File: config.mk
export PLATFORM = ihp-sg13g2
export DESIGN_NAME = bcd_to_bin
export DESIGN_NICKNAME = d
export VERILOG_FILES = /design/src/rtl/bcd_to_bin.sv
export SDC_FILE = /design/constraint.sdc
export NUM_CORES = 1
export LEC_CHECK = 0
export BUFFER_PORTS_ARGS = -buffer_cell sg13g2_buf_2
export CAP_MARGIN = 20
export CORE_MARGIN = 20
export CORE_UTILIZATION = 35
export CTS_CLUSTER_DIAMETER = 200
export DETAILED_ROUTE_END_ITERATION = 6
export GPL_TIMING_DRIVEN = 0
export PLACE_DENSITY = 0.54
export SLEW_MARGIN = 20
export SYNTH_ARGS = -nofsm -noshare
export SYNTH_HDL_FRONTEND = slang
export SYNTH_SLANG_ARGS = --single-unit
File: constraint.sdc
create_clock -name clk -period 2.6 [get_ports clk]
set_clock_uncertainty 0.2 [all_clocks]
set_input_delay 0.13 -clock clk [delete_from_list [all_inputs] [get_ports clk]]
set_output_delay 0.13 -clock clk [all_outputs]
set_load 0.02 [all_outputs]
File: src/rtl/bcd_to_bin.sv
// Sequential packed-BCD to binary converter, one multiply-by-10-and-add step per digit, MSD first.
// Latency DIGITS cycles from acceptance to out_valid; DONE holds its result indefinitely while out_ready is low.
module bcd_to_bin #(
    parameter int DIGITS = 4,
    parameter int BIN_W  = 14
) (
    input  logic                  clk,
    input  logic                  rst_n,
    input  logic                  in_valid,
    output logic                  in_ready,
    input  logic [4*DIGITS-1:0]   in_bcd,
    output logic                  out_valid,
    input  logic                  out_ready,
    output logic [BIN_W-1:0]      out_bin,
    output logic                  out_err
);

    localparam int IDX_W = (DIGITS > 1) ? $clog2(DIGITS) : 1;

    typedef enum logic [1:0] {
        ST_IDLE = 2'd0,
        ST_CONV = 2'd1,
        ST_DONE = 2'd2
    } state_t;

    state_t                r_state;
    state_t                w_state_nxt;

    logic [4*DIGITS-1:0]   r_bcd;
    logic [BIN_W-1:0]      r_acc;
    logic                  r_err;
    logic [IDX_W-1:0]      r_idx;

    logic                  w_accept;
    logic                  w_last;
    logic [IDX_W+1:0]      w_base;
    logic [3:0]            w_nib;
    logic                  w_nib_bad;
    logic [BIN_W+3:0]      w_acc_ext;
    logic [BIN_W+3:0]      w_sum;

    assign w_accept  = (r_state == ST_IDLE) && in_valid;
    assign w_last    = (r_idx == '0);
    assign w_base    = {r_idx, 2'b00};
    assign w_nib     = r_bcd[w_base +: 4];
    assign w_nib_bad = (w_nib > 4'd9);

    // Widened by 4 bits so acc*10 + nib cannot wrap before the final truncation to BIN_W.
    assign w_acc_ext = {4'b0000, r_acc};
    assign w_sum     = (w_acc_ext << 3) + (w_acc_ext << 1) + {{BIN_W{1'b0}}, w_nib};

    always_ff @(posedge clk or negedge rst_n) begin
        if (!rst_n) begin
            r_state <= ST_IDLE;
        end else begin
            r_state <= w_state_nxt;
        end
    end

    always_comb begin
        w_state_nxt = r_state;
        case (r_state)
            ST_IDLE: if (in_valid)  w_state_nxt = ST_CONV;
            ST_CONV: if (w_last)    w_state_nxt = ST_DONE;
            ST_DONE: if (out_ready) w_state_nxt = ST_IDLE;
            default:                w_state_nxt = ST_IDLE;
        endcase
    end

    always_comb begin
        in_ready  = 1'b0;
        out_valid = 1'b0;
        case (r_state)
            ST_IDLE: in_ready  = 1'b1;
            ST_DONE: out_valid = 1'b1;
            default: ;
        endcase
    end

    always_ff @(posedge clk or negedge rst_n) begin
        if (!rst_n) begin
            r_bcd <= '0;
            r_acc <= '0;
            r_err <= 1'b0;
            r_idx <= '0;
        end else if (w_accept) begin
            r_bcd <= in_bcd;
            r_acc <= '0;
            r_err <= 1'b0;
            r_idx <= IDX_W'(DIGITS - 1);
        end else if (r_state == ST_CONV) begin
            r_acc <= w_sum[BIN_W-1:0];
            r_err <= r_err | w_nib_bad;
            if (!w_last) begin
                r_idx <= r_idx - IDX_W'(1);
            end
        end
    end

    assign out_bin = r_acc;
    assign out_err = r_err;

endmodule

After elaboration in Yosys (flattened, before gate mapping)
Index checks and enable logic that the tools add are counted.
{ "op_classes": {"bitwise_logic": 1, "shifts": 1, "n_mux": 13, "add_sub_neg": 3, "eq_ne": 6, "n_lt_le_gt_ge": 1, "n_reduce_logical": 6} }
{ "ops": {"columns": ["cell", "n"], "rows": [
  ["$mux W14", 2],
  ["$shiftx A16 B5 Y4", 1],
  ["$add A14 B14 Y14", 1],
  ["$add A14 B4 Y14", 1],
  ["$mux W2", 6],
  ["$ne A2 B2 Y1 const B", 4],
  ["$pmux W2 S3", 1],
  ["$gt A4 B4 Y1 const B", 1],
  ["$logic_not A2 Y1", 2],
  ["$mux W1", 4],
  ["$reduce_and A3 Y1", 1],
  ["$eq A2 B1 Y1 const B", 1],
  ["$eq A2 B2 Y1 const B", 1],
  ["$reduce_and A2 Y1", 1],
  ["$reduce_bool A2 Y1", 1],
  ["$sub A2 B1 Y2 const B", 1],
  ["$logic_and A1 B1 Y1", 1],
  ["$or A1 B1 Y1", 1]
]} }
{ "word_totals": {"out_inout_bits": 17, "input_bits": 20, "reg_bits": 35, "elab_cells": 36} }

Longest topological paths before layout
{ "logic_depth": {"word_depth": 5, "mapped_depth": 11, "mapped_depth_nobuf": 9} }

Worst setup path after synthesis
Ideal clock, no wire load.
{ "synth_path": {"path_type": "flip-flop to flip-flop", "startpoint": "register r_idx[0]", "endpoint": "register r_acc[12], in the netlist out_bin[12]", "t_required_ps": 2276, "arrival_ps": 1774, "path_slack_ps": 502, "synth_period_minus_slack_ps": 2098, "path_stages_with_launch": 11, "path_cell_list": "dfrbpq_1 -> buf_16 -> mux4_1 -> xnor2_1 -> nand4_1 -> a221oi_1 -> nor4_1 -> o21ai_1 -> a21o_2 -> a21oi_1 -> or4_1"} }
{ "synth_via": {"elab_chain_len": 4} }
{ "synth_rtl": {"columns": ["item", "line", "text"], "rows": [
  ["start, declared", "32", "logic [IDX_W-1:0] r_idx;"],
  ["start signal, assigned", "90", "r_idx <= IDX_W'(DIGITS - 1);"],
  ["start signal, assigned", "95", "r_idx <= r_idx - IDX_W'(1);"],
  ["$shiftx A16 B5 Y4", "45", "assign w_nib = r_bcd[w_base +: 4];"],
  ["$add A14 B4 Y14", "50", "assign w_sum = (w_acc_ext << 3) + (w_acc_ext << 1) + {{BIN_W{1'b0}}, w_nib};"],
  ["$mux W14", "91", "end else if (r_state == ST_CONV) begin"],
  ["$mux W14", "86", "end else if (w_accept) begin"],
  ["end signal, assigned", "92", "r_acc <= w_sum[BIN_W-1:0];"],
  ["end, declared", "30", "logic [BIN_W-1:0] r_acc;"]
]} }
No other way between the ends. The select of a mux whose other input is x is not followed.
A chain may end at the register's enable or synchronous reset.

Worst setup path after layout
Ends and elaborated chain as after synthesis.

==> flow_summary_export.csv <==
group,metric,value,unit
place,portBuffers,36,
setup_path,start_kind,"register",
pwr,p_leak,498,nW
sta,final_hold_viol_count,0,
run_status,status,"completed",
synth,yosysWarningCount,1,
synth,synth_nets,329,
synth,netlist_instances,309,
place,dp_hpwl,8070,µm
grt,grt.total_usage,5.86,%
synth,synth_area_per_cell,15.6,µm²
floorplan,dieArea,24800,µm²
sta,worstMarginPinSlew,0.290,ns
routing,dr_total_vias,2429,
setup_path,end_kind,"register",
grt,overflow,0,
clocking,cts_made_buffers,9,
floorplan,dieWidth,157,µm
worst_hold_path,hp-class,"input port to register",
synth,ys_seq_area_share,35.6,%
routing,dr.pass1.iters,4,
clocking,cts-root-buf,"buf_4",
clocking,cts_max_level,3,
floorplan,fp.coreArea,13300,µm²
finish,drive_above_1_share,15.3,%
routing,drt-initial-drc-count,132,
sta,period_minus_slack,2.32,ns
setup_path,worstPathArrival,2.22,ns
floorplan,io_pins,37,
synth,synth_cell_types,35,
grt,grt_pass1_vias,2558,
sta,fin_crit_sh,89.3,%
pwr,peakVddDrop,0.00548,V
routing,drc_errors,0,
setup_path,worstPathRequired,2.50,ns
grt,antenna_found_initial,0,
setup_path,critPathKind,"register to register",
grt,grt_max_degree,9,
sta,slew_headroom,88.4,%
finish,fin_util,43.7,%
sta,fin_setup_tns,0,ns
run,maxCapViolations,0,
finish,fillers,838,
grt,grt_pass1_wl,16100,µm
sta,drv_slew,0,
clocking,cts_tree,"done",
floorplan,taps,0,
place,place_congestion,0.501,
synth,ys.flop_type,"dfrbpq_1",
finish,nets,422,
sta,rsz0062_at_grt,"false",
synth,netlist_area,4820,µm²
setup_path,reg2reg_slack,0.28,ns
sta,drv_fanout,0,
finish,num_antenna_cells,0,
pwr,p_per_area,618,nW/µm²
setup_path,cp_max_fo,8,
finish,area_growth,20.3,%
clocking,cts.sinks,35,
clocking,clockBufferDepth,2,
clocking,clk_pin_slew,0.05,ns
clocking,clock_latency,0.22,ns
floorplan,rows,30,
floorplan,die_h,157,µm
sta,setup_viol,0,
synth,yosys_register_bits,35,
sta,fmax,431,MHz
routing,wl,10300,µm
routing,ant_nets,0,
floorplan,initial_core_util,36.3,%
routing,via_per_inst,6.00,
routing,wl_per_cell,25.5,µm
-- layout by cell type (no fill, tap or decap), drive strengths merged, types with 8 or more instances in the layout --
master and instances:
o21ai 31, buf 99, xnor2 22, mux2 17, inv 14, nor2 17, dlygate4sd3 17, a21oi 23
nand2 30, xor2 8, and2 8, dfrbpq 35, nand3 20
-- stage by stage --
step | cell area, µm² | worst slack (ns) | instances | total power [mW] | hold WS, ns
after detailed placement | 5330 | 0.193 | 371 | 3.30 | 0.0908
after floorplan | 4820 | 0.502 | 309 | 2.78 | 0.0270
after global routing | 5800 | 0.134 | 405 | 3.86 | 0.0639
after CTS | 5770 | 0.164 | 402 | 3.60 | 0.0364
final | 5800 | 0.279 | 405 | 3.59 | 0.0346
after global placement | 5150 | 0.235 | 345 | 3.21 | 0.0943
-- flip-flops by register name, summed over array words and instances, names as in the netlist --
name / flops
out_bin: 14
out_err: 1
r_bcd: 16
r_idx: 2
r_state: 2
-- where the power goes --
group	switching [mW]	internal, mW
Clock	0.136	0.133
Sequential	0.109	1.12
Combinational	1.09	0.994
-- logic make-up after synthesis --
kind of cell	synth area share (%)
AOI/OAI and AO/OA	14.6
buffers and inverters	9.26
DFF	35.6
muxes	9.56
xor gates and xnor gates	9.04
and+or+nand+nor	21.9
-- critical path: stages, from the launching register on --
cell and delay [ns]:
dfrbpq_1 0.22, buf_16 0.10, mux4_1 0.29, xnor2_1 0.15, nand4_1 0.08, buf_4 0.11
buf_1 0.08, a221oi_1 0.09, nor4_1 0.28, o21ai_1 0.16, a21o_2 0.16, and4_1 0.09
or4_1 0.20
-- synthesized netlist by cell type, types with 2 or more instances --
cell type / instances / area (µm²)
a21o_1: 5 / 63.5
a21o_2: 2 / 29.0
a21oi_1: 23 / 209
a221oi_1: 4 / 58.1
a22oi_1: 6 / 65.1
and2_1: 7 / 63.5
and3_1: 3 / 38.1
buf_1: 15 / 109
buf_16: 3 / 136
buf_4: 2 / 29.0
buf_8: 5 / 118
dfrbpq_1: 35 / 1710
inv_1: 8 / 43.5
mux2_1: 17 / 308
mux4_1: 4 / 152
nand2_1: 29 / 210
nand2b_1: 7 / 63.5
nand3_1: 20 / 181
nand4_1: 6 / 65.3
nor2_1: 17 / 123
nor2b_1: 7 / 63.5
nor3_1: 7 / 63.5
o21ai_1: 31 / 281
or2_1: 2 / 18.1
or3_1: 4 / 50.8
or4_1: 3 / 43.5
xnor2_1: 22 / 319
xor2_1: 8 / 116
-- path summary, 6_finish.rpt --
kind	to	startpoint	depth (start not counted)
worst max-delay path	out_bin[12]	r_idx[0]	12
worst min-delay path	out_bin[8]	in_valid	4
worst max register to register	out_bin[12]	r_idx[0]	12
worst min register to register	out_err	out_err	2
max in group asynchronous	r_bcd[5]	rst_n	4
min in group asynchronous	out_bin[10]	rst_n	2
-- cell type report --
| class | count | area [µm²] | share of cell area (%) |
|---|---|---|---|
| buffer | 25 | 392 | 6.76 |
| clock buffer | 9 | 131 | 2.25 |
| clock inverter | 5 | 27.2 | 0.469 |
| inverter | 9 | 54.4 | 0.939 |
| multi-input combinational | 240 | 2660 | 45.8 |
| sequential | 35 | 1710 | 29.6 |
| timing repair buffer | 82 | 822 | 14.2 |
-- metal layers --
| metal | global-route usage [%] | up-vias | wire [µm] |
|---|---|---|---|
| Metal3 | 9.76 | 32 | 4830 |
| Metal1 | - | 1304 | - |
| Metal2 | 14.2 | 1093 | 5300 |
| Metal5 | 0 | - | 0 |
| Metal4 | 0 | 0 | 203 |
-- repair_timing --
item | CTS | global route
hold endpoints to repair | 17 | 0
setup buffers | 0 | 3
gates resized for setup | 0 | 0
endpoints found under the setup margin | 0 | 3
hold buffers | 17 | 0
Note: power is estimated with default switching activity, not from simulation.
